This run uses the ASAP7 PDK with modified .lib files. The gates' delay, capacitance and power values were changed, so the results differ from those of the original ASAP7. The other PDK files (.lef, .gds, wire RC) are unchanged.

$ cat config.mk
export PLATFORM = asap7
export DESIGN_NAME = dmem_responder
export DESIGN_NICKNAME = d
export VERILOG_FILES = /design/src/rtl/dmem_responder.sv
export SDC_FILE = /design/constraint.sdc
export NUM_CORES = 2
export LEC_CHECK = 0
export ABC_AREA = 1
export BC_NLDM_LIB_FILES = /design/modified/asap7sc7p5t_AO_RVT_FF_nldm_211120.lib /design/modified/asap7sc7p5t_INVBUF_RVT_FF_nldm_220122.lib /design/modified/asap7sc7p5t_OA_RVT_FF_nldm_211120.lib /design/modified/asap7sc7p5t_SIMPLE_RVT_FF_nldm_211120.lib /design/modified/asap7sc7p5t_SEQ_RVT_FF_nldm_220123.lib
export BUFFER_PORTS_ARGS = -buffer_cell BUFx2_ASAP7_75t_R
export CAP_MARGIN = 20
export CORE_ASPECT_RATIO = 0.6
export CORE_MARGIN = 2
export CORE_UTILIZATION = 30
export CORNER = BC
export CTS_CLUSTER_SIZE = 12
export DETAILED_ROUTE_END_ITERATION = 10
export PLACE_DENSITY = 0.48
export SYNTH_ARGS = -nofsm -noshare
export SYNTH_HDL_FRONTEND = slang
export SYNTH_SLANG_ARGS = --single-unit
export TNS_END_PERCENT = 20
$ cat constraint.sdc
# times in ps, capacitances in fF
create_clock -name clk -period 540 [get_ports clk]
set_clock_uncertainty 10 [all_clocks]
set_input_delay 81 -clock clk [delete_from_list [all_inputs] [get_ports clk]]
set_output_delay 81 -clock clk [all_outputs]
set_load 0.5 [all_outputs]
$ cat src/rtl/dmem_responder.sv
// -----------------------------------------------------------------------------
// dmem_responder
//
// Data-memory responder for the MIPS data bus. A load/store request is accepted
// in IDLE and its address, direction and data are captured. The block then
// waits LATENCY cycles and completes the access with a one-cycle `ready` pulse.
// It also includes a write checker. The checker raises sticky pass/fail flags
// and counts committed stores, so test status is visible on the board.
//
// Ports
//   clk       system clock, all state on the rising edge
//   reset     asynchronous active-low reset (0 = in reset)
//   req       request valid, held by the initiator until `ready`
//   we        1 = store, 0 = load (captured at acceptance)
//   addr      byte address, bits [1:0] ignored for indexing
//   wdata     store data (captured at acceptance)
//   rdata     load data, valid only in the `ready` cycle (0 otherwise)
//   ready     one-cycle completion pulse
//   err       sticky: an out-of-range access was completed
//   pass      sticky: PASS_DATA stored to PASS_ADDR
//   fail      sticky: any other store committed outside IGNORE_ADDR
//   wr_count  committed in-range store count, saturating at 16'hFFFF
// -----------------------------------------------------------------------------
module dmem_responder #(
  parameter int unsigned DEPTH_WORDS = 64,
  parameter int unsigned LATENCY     = 2,
  parameter logic [31:0] PASS_ADDR   = 32'd84,
  parameter logic [31:0] PASS_DATA   = 32'd7,
  parameter logic [31:0] IGNORE_ADDR = 32'd80
) (
  input  logic        clk,
  input  logic        reset,
  input  logic        req,
  input  logic        we,
  input  logic [31:0] addr,
  input  logic [31:0] wdata,
  output logic [31:0] rdata,
  output logic        ready,
  output logic        err,
  output logic        pass,
  output logic        fail,
  output logic [15:0] wr_count
);

  localparam int unsigned AW   = $clog2(DEPTH_WORDS);
  localparam logic [3:0]  LAT4 = 4'(LATENCY);

  typedef enum logic [1:0] {IDLE, WAIT, RESP} state_t;

  state_t      state;
  logic [3:0]  cnt;
  logic        we_q;
  logic [31:0] addr_q;
  logic [31:0] wdata_q;

  logic [31:0] ram [DEPTH_WORDS];

  // The RESP entry can happen directly from IDLE when LATENCY is 0. In that
  // case the access is still being captured, so the live inputs are used.
  // Otherwise the captured copies are used.
  logic [31:0]   acc_addr;
  logic          acc_we;
  logic          acc_in_range;
  logic [AW-1:0] acc_idx;
  logic [31:0]   resp_rdata;
  logic          q_in_range;
  logic [AW-1:0] q_idx;

  // NOTE: every signal driven here gets a default first, so no path leaves it
  // unassigned and no latch is inferred.
  always_comb begin
    acc_addr     = addr_q;
    acc_we       = we_q;
    if (state == IDLE) begin
      acc_addr = addr;
      acc_we   = we;
    end
    acc_idx      = acc_addr[AW+1:2];
    acc_in_range = (acc_addr[31:AW+2] == '0);
    resp_rdata   = '0;
    if (!acc_we && acc_in_range) resp_rdata = ram[acc_idx];

    q_idx        = addr_q[AW+1:2];
    q_in_range   = (addr_q[31:AW+2] == '0);
  end

  // NOTE: sequential state uses non-blocking assignments only. All registers
  // then update together at the edge, so ordering inside the block cannot
  // create a race.
  always_ff @(posedge clk or negedge reset) begin
    if (!reset) begin
      state    <= IDLE;
      cnt      <= '0;
      we_q     <= 1'b0;
      addr_q   <= '0;
      wdata_q  <= '0;
      rdata    <= '0;
      ready    <= 1'b0;
      err      <= 1'b0;
      pass     <= 1'b0;
      fail     <= 1'b0;
      wr_count <= '0;
    end else begin
      case (state)
        IDLE: begin
          if (req) begin
            we_q    <= we;
            addr_q  <= addr;
            wdata_q <= wdata;
            cnt     <= LAT4;
            if (LAT4 == 4'd0) begin
              state <= RESP;
              ready <= 1'b1;
              rdata <= resp_rdata;
              if (!acc_in_range) err <= 1'b1;
            end else begin
              state <= WAIT;
            end
          end
        end

        WAIT: begin
          // A dropped request abandons the access without side effects.
          if (!req) begin
            state <= IDLE;
          end else if (cnt == 4'd1) begin
            state <= RESP;
            ready <= 1'b1;
            rdata <= resp_rdata;
            if (!acc_in_range) err <= 1'b1;
          end else begin
            cnt <= cnt - 4'd1;
          end
        end

        RESP: begin
          // Exactly one cycle long. A req still high here is the old request,
          // so the FSM always goes back through IDLE.
          state <= IDLE;
          ready <= 1'b0;
          rdata <= '0;
          if (we_q && q_in_range) begin
            if (addr_q == PASS_ADDR && wdata_q == PASS_DATA) pass <= 1'b1;
            else if (addr_q != IGNORE_ADDR)                  fail <= 1'b1;
            if (wr_count != 16'hFFFF) wr_count <= wr_count + 16'd1;
          end
        end

        default: state <= IDLE;
      endcase
    end
  end

  // NOTE: the RAM array has no reset. Its contents must survive reset, and an
  // unreset array maps onto plain RAM primitives. A reset asserted during RESP
  // forces state to IDLE, which discards the pending write.
  always_ff @(posedge clk) begin
    if (state == RESP && we_q && q_in_range) ram[q_idx] <= wdata_q;
  end

endmodule

$ cat asap7_excerpts/config.mk
# Excerpt of asap7/config.mk
# The design's config.mk overrides what is set with ?=.
export DONT_USE_CELLS          = *x1p*_ASAP7* *xp*_ASAP7*
export DONT_USE_CELLS          += SDF* ICG*
export PLACE_DENSITY ?= 0.60
export MIN_ROUTING_LAYER       ?= M2
export MIN_CLK_ROUTING_LAYER   ?= M4
export MAX_ROUTING_LAYER       ?= M7
$ cat asap7_excerpts/tech.lef
# Excerpt of asap7/lef/asap7_tech_1x_201209.lef
LAYER M2
  TYPE ROUTING ;
  DIRECTION HORIZONTAL ;
  WIDTH 0.018 ;
  PITCH 0.045 0.036 ;
END M2
LAYER M3
  TYPE ROUTING ;
  DIRECTION VERTICAL ;
  PITCH 0.036 ;
  WIDTH 0.018 ;
END M3
LAYER M4
  TYPE ROUTING ;
  DIRECTION HORIZONTAL ;
  PITCH 0.048 ;
  WIDTH 0.024 ;
END M4
LAYER M5
  TYPE ROUTING ;
  DIRECTION VERTICAL ;
  PITCH 0.048 ;
  WIDTH 0.024 ;
END M5
LAYER M6
  TYPE ROUTING ;
  DIRECTION HORIZONTAL ;
  PITCH 0.064 ;
  WIDTH 0.032 ;
END M6
LAYER M7
  TYPE ROUTING ;
  DIRECTION VERTICAL ;
  PITCH 0.064 ;
  WIDTH 0.032 ;
  TYPE ROUTING ;
  DIRECTION VERTICAL ;
END M7
# Excerpt of asap7/lef/asap7sc7p5t_28_R_1x_220121a.lef
SITE asap7sc7p5t
  CLASS CORE ;
  SIZE 0.054 BY 0.270 ;
END asap7sc7p5t
$ cat asap7_excerpts/setRC.tcl
# Excerpt of asap7/setRC.tcl
# Resistance in kohm and capacitance in fF, per um of wire. Final timing uses extracted values instead.
set_layer_rc -layer M2 -resistance 4.62311E-02 -capacitance 1.84542E-01
set_layer_rc -layer M3 -resistance 3.63251E-02 -capacitance 1.53955E-01
set_layer_rc -layer M4 -resistance 2.03083E-02 -capacitance 1.89434E-01
set_layer_rc -layer M5 -resistance 1.93005E-02 -capacitance 1.71593E-01
set_layer_rc -layer M6 -resistance 1.18619E-02 -capacitance 1.76146E-01
set_layer_rc -layer M7 -resistance 1.25311E-02 -capacitance 1.47030E-01
set_wire_rc -signal -resistance 3.23151E-02 -capacitance 1.73323E-01
set_wire_rc -clock -resistance 5.13971E-02 -capacitance 1.44549E-01
$ cat asap7_excerpts/modified/cells.lib
/* modified .lib (not the original values) */
/* An excerpt, not the whole library; the values are the modified ones that the flow read. Cells:
   for some kinds of gate, the type with the most total area after synthesis. Some cells of the
   worst setup path after layout are included. Delay tables are given for some arcs of that path,
   cut to the rows and columns near its slews and loads. Further tables are examples, with their
   first few index points only. All files have the units and conditions of the first. Everything
   else is left out. */
/* /design/modified/asap7sc7p5t_AO_RVT_FF_nldm_211120.lib (modified) */
library (asap7sc7p5t_AO_RVT_FF_nldm_211120) {
  delay_model : table_lookup;
  capacitive_load_unit (1,ff);
  leakage_power_unit : "1pW";
  time_unit : "1ps";
  voltage_unit : "1V";
  nom_voltage : 0.77;
  lu_table_template (delay_template_7x7_x1) {
    variable_1 : input_net_transition;
    variable_2 : total_output_net_capacitance;
  }
  cell (AO21x1_ASAP7_75t_R) {
    area : 0.08748;
    leakage_power () {
      value : 126.303;
    }
    pin (Y) {
      direction : output;
      function : "(A1 * A2) + (B)";
      max_capacitance : 46.08;
      timing () {
        related_pin : "A1";
        timing_sense : positive_unate;
        timing_type : combinational;
        cell_rise (delay_template_7x7_x1) {
          index_1 ("5, 10");
          index_2 ("0.72, 1.44");
          values ( \
            "15.751, 18.6568", \
            "16.8726, 19.783" \
          );
        }
      }
    }
    pin (A1) {
      direction : input;
      capacitance : 0.632408;
    }
    pin (A2) {
      direction : input;
      capacitance : 0.646856;
    }
    pin (B) {
      direction : input;
      capacitance : 0.647152;
    }
  }
}
/* /design/modified/asap7sc7p5t_INVBUF_RVT_FF_nldm_220122.lib (modified) */
library (asap7sc7p5t_INVBUF_RVT_FF_nldm_211120) {
  lu_table_template (delay_template_7x7_x1) {
    variable_1 : input_net_transition;
    variable_2 : total_output_net_capacitance;
  }
  cell (BUFx2_ASAP7_75t_R) {
    area : 0.0729;
    leakage_power () {
      value : 123.51;
    }
    pin (Y) {
      direction : output;
      function : "A";
      max_capacitance : 92.16;
    }
    pin (A) {
      direction : input;
      capacitance : 0.41547;
    }
  }
  cell (BUFx6f_ASAP7_75t_R) {
    area : 0.1458;
    pin (Y) {
      direction : output;
      function : "A";
      max_capacitance : 184.32;
      timing () {
        related_pin : "A";
        timing_sense : positive_unate;
        timing_type : combinational;
        cell_rise (delay_template_7x7_x1) {
          index_1 ("80, 160, 320");
          index_2 ("46.08, 92.16");
          values ( \
            "36.5449, 53.8769", \
            "41.5913, 58.817", \
            "47.571, 64.5708" \
          );
        }
      }
    }
    pin (A) {
      direction : input;
      capacitance : 0.959875;
    }
  }
  cell (INVx1_ASAP7_75t_R) {
    area : 0.04374;
    leakage_power () {
      value : 47.2935;
    }
    pin (Y) {
      direction : output;
      function : "!A";
      max_capacitance : 46.08;
    }
    pin (A) {
      direction : input;
      capacitance : 0.546973;
    }
  }
  cell (INVx2_ASAP7_75t_R) {
    area : 0.05832;
    pin (Y) {
      direction : output;
      function : "!A";
      max_capacitance : 92.16;
      timing () {
        related_pin : "A";
        timing_sense : negative_unate;
        timing_type : combinational;
        cell_rise (delay_template_7x7_x1) {
          index_1 ("40, 80, 160");
          index_2 ("23.04, 46.08, 92.16");
          values ( \
            "40.2201, 66.8311, 119.845", \
            "52.3106, 79.1573, 132.027", \
            "70.6834, 103.382, 156.876" \
          );
        }
      }
    }
    pin (A) {
      direction : input;
      capacitance : 1.05636;
    }
  }
}
/* /design/modified/asap7sc7p5t_OA_RVT_FF_nldm_211120.lib (modified) */
library (asap7sc7p5t_OA_RVT_FF_nldm_211120) {
  lu_table_template (delay_template_7x7_x1) {
    variable_1 : input_net_transition;
    variable_2 : total_output_net_capacitance;
  }
  power_lut_template (power_template_7x7_x1) {
    variable_1 : input_transition_time;
    variable_2 : total_output_net_capacitance;
  }
  cell (OAI21x1_ASAP7_75t_R) {
    area : 0.11664;
    leakage_power () {
      value : 130.036;
    }
    pin (Y) {
      direction : output;
      function : "(!A1 * !A2) + (!B)";
      max_capacitance : 46.08;
      timing () {
        related_pin : "A1";
        timing_sense : negative_unate;
        timing_type : combinational;
        cell_rise (delay_template_7x7_x1) {
          index_1 ("5, 10, 20, 40");
          index_2 ("0.72, 1.44");
          values ( \
            "6.70921, 8.39524", \
            "8.03398, 9.69355", \
            "10.2449, 12.2976", \
            "13.2512, 15.9212" \
          );
        }
      }
      internal_power () {
        related_pin : "B";
        when : "(!A1 * A2)";
        rise_power (power_template_7x7_x1) {
          index_1 ("5, 10");
          index_2 ("0.72, 1.44");
          values ( \
            "0.381081, 0.38845", \
            "0.372253, 0.3767" \
          );
        }
      }
    }
    pin (A1) {
      direction : input;
      capacitance : 0.917015;
    }
    pin (A2) {
      direction : input;
      capacitance : 0.798401;
    }
    pin (B) {
      direction : input;
      capacitance : 1.02038;
    }
  }
}
/* /design/modified/asap7sc7p5t_SIMPLE_RVT_FF_nldm_211120.lib (modified) */
library (asap7sc7p5t_SIMPLE_RVT_FF_nldm_250407) {
  lu_table_template (delay_template_7x7) {
    variable_1 : input_net_transition;
    variable_2 : total_output_net_capacitance;
  }
  power_lut_template (power_template_7x7) {
    variable_1 : input_transition_time;
    variable_2 : total_output_net_capacitance;
  }
  cell (AND3x1_ASAP7_75t_R) {
    area : 0.08748;
    cell_leakage_power : 63.1927;
    leakage_power () {
      value : 63.1927;
    }
    pin (Y) {
      direction : output;
      function : "(A * B * C)";
      max_capacitance : 46.08;
      timing () {
        related_pin : "A";
        timing_sense : positive_unate;
        timing_type : combinational;
        cell_rise (delay_template_7x7) {
          index_1 ("5, 10");
          index_2 ("0.72, 1.44, 2.88");
          values ( \
            "18.2792, 21.2501, 26.3229", \
            "19.7365, 22.6908, 27.7558" \
          );
        }
      }
    }
    pin (A) {
      direction : input;
      capacitance : 0.450792;
    }
    pin (B) {
      direction : input;
      capacitance : 0.422588;
    }
    pin (C) {
      direction : input;
      capacitance : 0.445338;
    }
  }
  cell (NAND2x1_ASAP7_75t_R) {
    area : 0.08748;
    cell_leakage_power : 82.5158;
    leakage_power () {
      value : 82.5158;
    }
    pin (Y) {
      direction : output;
      function : "(!A) + (!B)";
      max_capacitance : 46.08;
      timing () {
        related_pin : "A";
        timing_sense : negative_unate;
        timing_type : combinational;
        cell_rise (delay_template_7x7) {
          index_1 ("20, 40");
          index_2 ("11.52, 23.04");
          values ( \
            "51.7051, 89.3343", \
            "60.4326, 98.069" \
          );
        }
      }
    }
    pin (A) {
      direction : input;
      capacitance : 0.787655;
    }
    pin (B) {
      direction : input;
      capacitance : 0.788801;
    }
  }
  cell (NOR2x1_ASAP7_75t_R) {
    area : 0.08748;
    cell_leakage_power : 39.4507;
    leakage_power () {
      value : 39.4507;
    }
    pin (Y) {
      direction : output;
      function : "(!A * !B)";
      max_capacitance : 46.08;
      timing () {
        related_pin : "B";
        timing_sense : negative_unate;
        timing_type : combinational;
        cell_fall (delay_template_7x7) {
          index_1 ("40, 80, 160, 320");
          index_2 ("0.72, 1.44, 2.88");
          values ( \
            "8.89296, 11.6135, 16.0059", \
            "11.3334, 14.9127, 20.6869", \
            "14.6002, 19.3192, 26.8633", \
            "18.831, 25.1289, 35.0731" \
          );
        }
      }
      internal_power () {
        related_pin : "B";
        rise_power (power_template_7x7) {
          index_1 ("5, 10, 20");
          index_2 ("0.72, 1.44, 2.88");
          values ( \
            "0.775093, 0.793006, 0.807412", \
            "0.755178, 0.770033, 0.789609", \
            "0.751659, 0.759196, 0.771681" \
          );
        }
      }
    }
    pin (A) {
      direction : input;
      capacitance : 0.904235;
    }
    pin (B) {
      direction : input;
      capacitance : 0.916478;
    }
  }
  cell (OR4x1_ASAP7_75t_R) {
    area : 0.10206;
    cell_leakage_power : 58.0466;
    leakage_power () {
      value : 58.0466;
    }
    pin (Y) {
      direction : output;
      function : "(A) + (B) + (C) + (D)";
      max_capacitance : 46.08;
      timing () {
        related_pin : "A";
        timing_sense : positive_unate;
        timing_type : combinational;
        cell_rise (delay_template_7x7) {
          index_1 ("5, 10, 20");
          index_2 ("0.72, 1.44");
          values ( \
            "12.385, 14.9422", \
            "14.1546, 16.7148", \
            "16.5939, 19.2052" \
          );
        }
      }
    }
    pin (A) {
      direction : input;
      capacitance : 0.584668;
    }
    pin (B) {
      direction : input;
      capacitance : 0.546144;
    }
    pin (C) {
      direction : input;
      capacitance : 0.544977;
    }
    pin (D) {
      direction : input;
      capacitance : 0.561094;
    }
  }
  cell (TIEHIx1_ASAP7_75t_R) {
    area : 0.04374;
    cell_leakage_power : 0.648635;
    leakage_power () {
      value : 0.648635;
    }
    pin (H) {
      direction : output;
      function : "1";
    }
  }
  cell (XOR2x2_ASAP7_75t_R) {
    area : 0.16038;
    cell_leakage_power : 257.084;
    leakage_power () {
      value : 257.084;
    }
    pin (Y) {
      direction : output;
      function : "(A * !B) + (!A * B)";
      max_capacitance : 92.16;
      timing () {
        related_pin : "A";
        timing_sense : non_unate;
        timing_type : combinational;
        cell_rise (delay_template_7x7) {
          index_1 ("5, 10, 20");
          index_2 ("1.44, 2.88, 5.76");
          values ( \
            "27.9304, 31.0563, 36.3775", \
            "29.7045, 32.8354, 38.1556", \
            "32.7901, 35.9236, 41.2471" \
          );
        }
      }
    }
    pin (A) {
      direction : input;
      capacitance : 0.726953;
    }
    pin (B) {
      direction : input;
      capacitance : 0.78967;
    }
  }
}
/* /design/modified/asap7sc7p5t_SEQ_RVT_FF_nldm_220123.lib (modified) */
library (asap7sc7p5t_SEQ_RVT_FF_nldm_220123) {
  lu_table_template (delay_template_7x7) {
    variable_1 : input_net_transition;
    variable_2 : total_output_net_capacitance;
  }
  power_lut_template (passive_power_template_7x1) {
    variable_1 : input_transition_time;
  }
  cell (DFFASRHQNx1_ASAP7_75t_R) {
    area : 0.37908;
    pin (QN) {
      direction : output;
      function : "IQN";
      max_capacitance : 46.08;
      timing () {
        related_pin : "CLK";
        timing_sense : non_unate;
        timing_type : rising_edge;
        cell_fall (delay_template_7x7) {
          index_1 ("5, 10");
          index_2 ("2.88, 5.76");
          values ( \
            "44.4188, 53.5704", \
            "45.8798, 55.0287" \
          );
        }
      }
    }
    pin (CLK) {
      direction : input;
      capacitance : 0.392459;
    }
    pin (D) {
      direction : input;
      capacitance : 0.486275;
    }
    pin (RESETN) {
      direction : input;
      capacitance : 0.626269;
    }
    pin (SETN) {
      direction : input;
      capacitance : 0.908279;
    }
    ff (IQN,IQNN) {
      clear : "!SETN";
      clocked_on : "CLK";
      next_state : "!D";
      preset : "!RESETN";
    }
  }
  cell (DFFHQNx1_ASAP7_75t_R) {
    area : 0.2916;
    leakage_power () {
      value : 152.205;
    }
    pin (QN) {
      direction : output;
      function : "IQN";
      max_capacitance : 46.08;
    }
    pin (CLK) {
      direction : input;
      capacitance : 0.407168;
      internal_power () {
        when : "(!D * !QN)";
        fall_power (passive_power_template_7x1) {
          index_1 ("5, 10, 20");
          values ( \
            "0.781034, 0.774729, 0.769118" \
          );
        }
      }
    }
    pin (D) {
      direction : input;
      capacitance : 0.484653;
    }
    ff (IQN,IQNN) {
      clocked_on : "CLK";
      next_state : "!D";
    }
  }
}
The following results are with the modified .lib, not the original.
# After elaboration in Yosys (flattened, before gate mapping)
# Memories as Yosys holds them, arrays and structs flattened.
# Index checks and enable logic that the tools add are counted.
# word_totals
out_inout_bits	52
reg_bits	123
in_bits	68
memories	1
ramBits	2048
# memory_table
name	depth	word_bits	read_ports	rd_clocked_by_memory_dff	write_ports	line_no	text
ram	64	32	1	0	1	56	logic [31:0] ram [DEPTH_WORDS];
# classes
n_mux	19
n_eq_ne	12
reduce_logical	19
bitwise_logic	2
n_addsub	2
# ops
cell	count
$mux W32	4
$pmux W32 S2	1
$logic_not A24 Y1	2
$eq A32 B3 Y1 const B	1
$eq A32 B7 Y1 const B	1
$ne A32 B7 Y1 const B	1
$add A16 B1 Y16 const B	1
$ne A16 B16 Y1 const B	1
$mux W4	3
$reduce_and A4 Y1	3
$reduce_and A3 Y1	3
$ne A2 B2 Y1 const B	4
$pmux W4 S2	1
$mux W2	3
$logic_and A1 B1 Y1	5
$mux W1	5
$eq A4 B1 Y1 const B	1
$pmux W2 S2	1
$reduce_and A2 Y1	2
$reduce_bool A2 Y1	2
$sub A4 B1 Y4 const B	1
$ne A3 B3 Y1 const B	1
$eq A2 B1 Y1 const B	1
$eq A2 B2 Y1 const B	1
4 further kinds	5

# Depth between registers and ports, before layout
# logic_depth
word_depth	8
depth_mapped	15
mapped_depth_nobuf	13

# Worst setup path after synthesis
# Ideal clock, no wire load.
# synth_timing
path_type	flip-flop to flip-flop
start	reg addr_q[27]
end	mem ram[53][23]
arrival_ps	218.4
period_less_slack_ps	242.7
required_ps	515.7
path_stages_with_launch	11
slack_ps	297.3
setup_time_ps	14.3
path_cell_list	DFFASRHQNx1 > AND2x2 > AND2x4 > NAND2x2 > NOR3x2 > NAND2x2 > NOR2x2 > NAND2x2 > BUFx6f > NAND2x2 > OAI21x1
# synth_via
elab_chain_len	4
# synth_lines
item	line_no	text
from (decl)	53	logic [31:0] addr_q;
from (signal assigned)	108	addr_q <= addr;
$logic_not A24 Y1	84	q_in_range = (addr_q[31:AW+2] == '0);
$logic_and A1 B1 Y1	158	if (state == RESP && we_q && q_in_range) ram[q_idx] <= wdata_q;
$mux W1	158	
$mux W1 (implied by the code)	158	
to (decl)	56	
# Every way passes these cells.

# Final worst setup path
# layout_timing
start	reg state[1]
end	reg rdata[6]
# layout_via
elab_chain_len	8
elab_cells_between_ends	17
cone_classes	4 x eq/ne; 6 x mux; 6 x reduce/logical; 1 x memory
# layout_lines
item	line_no	text
from (decl)	50	state_t state;
from (signal assigned)	92	state <= IDLE;
from (signal assigned)	112	state <= RESP;
from (signal assigned)	117	state <= WAIT;
parallel branches: the longest is 8 deep, another holds $mem_v2 Z64 W32	n/a	
to (signal assigned)	114	rdata <= resp_rdata;
to (signal assigned)	129	rdata <= resp_rdata;
to (decl)	37	output logic [31:0] rdata,
# Several ways; the timed one is not identified. The select of a mux whose other input is x is not followed.
# A chain may end at the register's enable or synchronous reset.

# Cells and area after synthesis, for the excerpt's cell types
# synth_cell_usage
cell_type	count	area_um2
DFFHQNx1	2048	597.197
OAI21x1	4923	574.219
NOR2x1	2354	205.928
INVx1	2221	97.147
BUFx2	1190	86.751
NAND2x1	578	50.563
DFFASRHQNx1	123	46.627
AO21x1	134	11.722
XOR2x2	14	2.245
AND3x1	19	1.662
OR4x1	6	0.612
BUFx6f	2	0.292
INVx2	4	0.233
TIEHIx1	1	0.044
types not in the excerpt (22)	754	100.267
all cells	14371	1775.509

# Slew, load and delay along the final worst setup path
# Loads are pin plus wire capacitance. Wire resistance can move a delay away from a plain table lookup.
# layout_launch
path_type	flip-flop to flip-flop
launch_clk_at_ps	85.8
# layout_arcs
cell_type	pins	edges	wire_delay_in_ps	in_slew_ps	fanout	load_fF	arc_delay_ps
DFFASRHQNx1	CLK to QN	rise to fall	0.0	7.7	4	3.34	46.6
NAND2x1	A to Y	fall to rise	0.2	28.2	12	15.07	62.9
NOR2x1	B to Y	rise to fall	9.1	129.3	1	0.74	13.5
AO21x2	B to Y	fall to fall	0.1	18.0	10	19.32	48.9
INVx2	A to Y	fall to rise	12.0	84.1	20	40.51	62.7
BUFx6f	A to Y	rise to rise	6.4	130.2	41	70.73	29.3
OAI21x1	B to Y	rise to fall	79.5	251.7	1	0.97	20.8
NOR2x1	A to Y	fall to rise	0.1	32.1	1	8.28	23.7
NOR2x1	B to Y	rise to fall	6.3	49.3	1	1.67	13.0
OAI21x1	A1 to Y	fall to rise	0.2	15.6	1	0.64	9.1
# layout_path_end
arrival_ps	530.2
required_ps	599.8
slack_ps	69.7

The following results are with the modified .lib, not the original.
==> impl_metrics.ini <==
[run_status]
run_status = finished with violations
failed_checks = max-slew violations

[critical_path]
critPathKind = flop to flop
end_kind = flop
path_cells = NAND2x1 -> NOR2x1 -> AO21x2 -> INVx2 -> BUFx6f -> OAI21x1 -> NOR2x1 -> NOR2x1 -> OAI21x1
max_stage_delay_ps = 63
start_kind = flop
slowest_stage = NAND2x1
cpMostUsedCell = NOR2x1
cp_top_family = simple AND/OR/NAND/NOR gates
critPathBufInv = 2
worstPathMaxFanout = 41
critPathArrivalTime_ps = 530
worstPathRequired_ps = 600

[placed_design]
numPortBuffers = 119
placed_cells = 14600
place_hpwl_um = 38400
gp_congestion = 0.577

[cts]
cts_resized = 0
cts_tree = built
clk_pin_slew_worst_paths_ps = 9
numCtsBuffers = 202
cts_setup_buffers = 0
hold_buffers = 254
clk_path_buf_depth = 4
cts_sinks = 2171
cts_max_level = 4
ctsRootBufferMaster = BUFx24
clock_latency_ps = 88

[sta]
period_share_pct = 87.1
drv_slew = 31
layout_min_cycle_time_ps = 470
max_freq_mhz = 2130
rsz0062_at_grt = false
tightest_slew_ps = 330
final.setup.tns_ps = 0
hold_viol_final = 0
max-slew-margin-rel_pct = -3.08
setup_viol = 0

[floorplanning]
fp.dieW_um = 103
die_area_mm2 = 0.00657
io_pins = 120
start_util_pct = 30.1
rows = 220
core-area_mm2 = 0.00590
die_h_um = 63.6

[synth]
yosysUniqueCellTypes = 36
synth_seq_cells = 2171
syn_avg_cell_area_um2 = 0.124
ys_seq_area_share_pct = 36.3
ys_warn_count = 1
postSynthCellCount = 14400
syn_area_mm2 = 0.00178

[detailed_routing]
routed_via_density = 8.39
wirelength_um = 58700
route.detailed.drc = 0
vias = 127000
dr.pass1.iters = 4
wl_per_cell_um = 3.88
drt_iter0_drc = 1575
drt.antenna.violating_nets = 0

[grt]
grt_max_degree = 93
grt_pass1_wl_um = 79600
grt_pass1_vias = 104000
grt_overflow = 0
track_usage_pct = 10.3

[power_and_ir_drop]
power_density_mw_per_mm2 = 10200
peakVddDrop_v = 0.00536
leakage_nw = 1370
total_power_mw = 19.2

[layout]
layout.cells.non_filler = 15100
syn_to_final_growth_pct = 6.29
antennaDiodeCount = 0
layout.nets = 14400
fin_util_pct = 32.0
drive_above_1_share_pct = 10.2

[min_path]
min_path_type = flop to flop

[job]
cap_viol_max_count = 0
-- power breakdown --
| group | internal (mW) | switching (mW) | total, mW |
|---|---|---|---|
| Combinational | 1.47 | 3.60 | 5.08 |
| Clock | 5.36 | 2.14 | 7.49 |
| Sequential | 6.52 | 0.116 | 6.64 |
-- through the flow --
stage	instance area, um^2	hold slack, ps	setup WS (ps)
2_1_floorplan	1780	21.4	297
3_3_place_gp	1770	23.1	123
3_5_place_dp	1770	23.0	123
4_1_cts	1890	0.268	114
5_1_grt	1890	16.4	75.7
6_report	1890	23.3	69.7
-- layout make-up --
| type | count | area (um^2) |
|---|---|---|
| Tie cell | 123 | 5.38 |
| Timing Repair Buffer | 898 | 82.7 |
| Tap cell | 773 | 22.5 |
| Clock buffer | 246 | 92.7 |
| Multi-Input combinational cell | 8692 | 939 |
| Fill cell | 26900 | 4010 |
| Sequential cell | 2171 | 644 |
| Clock inverter | 8 | 2.80 |
| Inverter | 2225 | 97.9 |
-- path summary, 6_finish.rpt --
| kind | from | end | slack [ps] | cells after the start |
|---|---|---|---|---|
| max | state[1]$_DFFE_PN0P_ | rdata[6]$_DFFE_PN0P_ | 70 | 9 |
| max in group asynchronous | reset | rdata[9]$_DFFE_PN0P_ | 428 | 7 |
| min reg2reg | pass$_DFFE_PN0P_ | pass$_DFFE_PN0P_ | 23 | 1 |
| min in group asynchronous | reset | wdata_q[16]$_DFFE_PN0P_ | 33 | 5 |
| max reg2reg | state[1]$_DFFE_PN0P_ | rdata[6]$_DFFE_PN0P_ | 70 | 9 |
| min | pass$_DFFE_PN0P_ | pass$_DFFE_PN0P_ | 23 | 1 |
-- synth_stat cells (all sizes together) --
library cell	instances	area (um^2)
OR3	1	0.0875
OAI21	4923	574
NOR3	275	44.2
OA211	30	3.50
AOI21	69	8.05
DFFASRHQN	123	46.6
AO21	134	11.7
AND4	14	1.43
AND5	1	0.117
OR4	6	0.612
TIEHI	1	0.0437
DFFHQN	2048	597
XOR2	14	2.25
INV	2225	97.4
AND3	19	1.66
AOI211	29	5.07
OA21	150	15.3
NAND2	652	61.4
AO22	1	0.131
AND2	10	0.933
BUF	1282	95.8
AOI22	1	0.146
NAND3	6	1.22
NOR2	2356	206
XNOR2	1	0.160
-- sequential cells by signal, indices dropped and copies added, names as in the netlist --
name and flops:
fail 1, cnt 4, we_q 1, wr_count 16
wdata_q 32, pass 1, err 1, state 2
addr_q 32, ram 2048, ready 1, rdata 32
-- cells in the final DEF (no fill, tap or decap), types with 9 or more instances in the layout --
cell	instances
AND2x2	9
AND3x1	19
AND4x1	14
AO21x1	132
AOI211x1	29
AOI21x1	69
BUFx2	413
BUFx24	205
BUFx3	382
BUFx6f	137
DFFASRHQNx1	123
DFFHQNx1	2048
INVx1	2209
INVx4	11
NAND2x1	569
NAND2x2	83
NOR2x1	2351
NOR3x1	274
OA211x2	30
OA21x2	150
OAI21x1	4923
TIEHIx1	123
XOR2x2	14
-- metal layers --
metal / global-route usage (%) / up-vias / wire (um)
M1: - / 45200 / -
M3: 17.0 / 6713 / 23300
M5: 0.668 / 10 / 583
M6: 0.0784 / 0 / 54
M7: 0 / - / 0
M2: 29.3 / 74600 / 28400
M4: 3.87 / 486 / 6290
-- cell families after synthesis --
kind of cell,count (synthesis),synth area share (%)
compound gates,5337,34.8
buf+inv,3507,10.9
simple gates,3340,17.9
flops,2171,36.3
xor+xnor,15,0.135
other cells,1,0.00246
(Power assumes the default switching activity.)
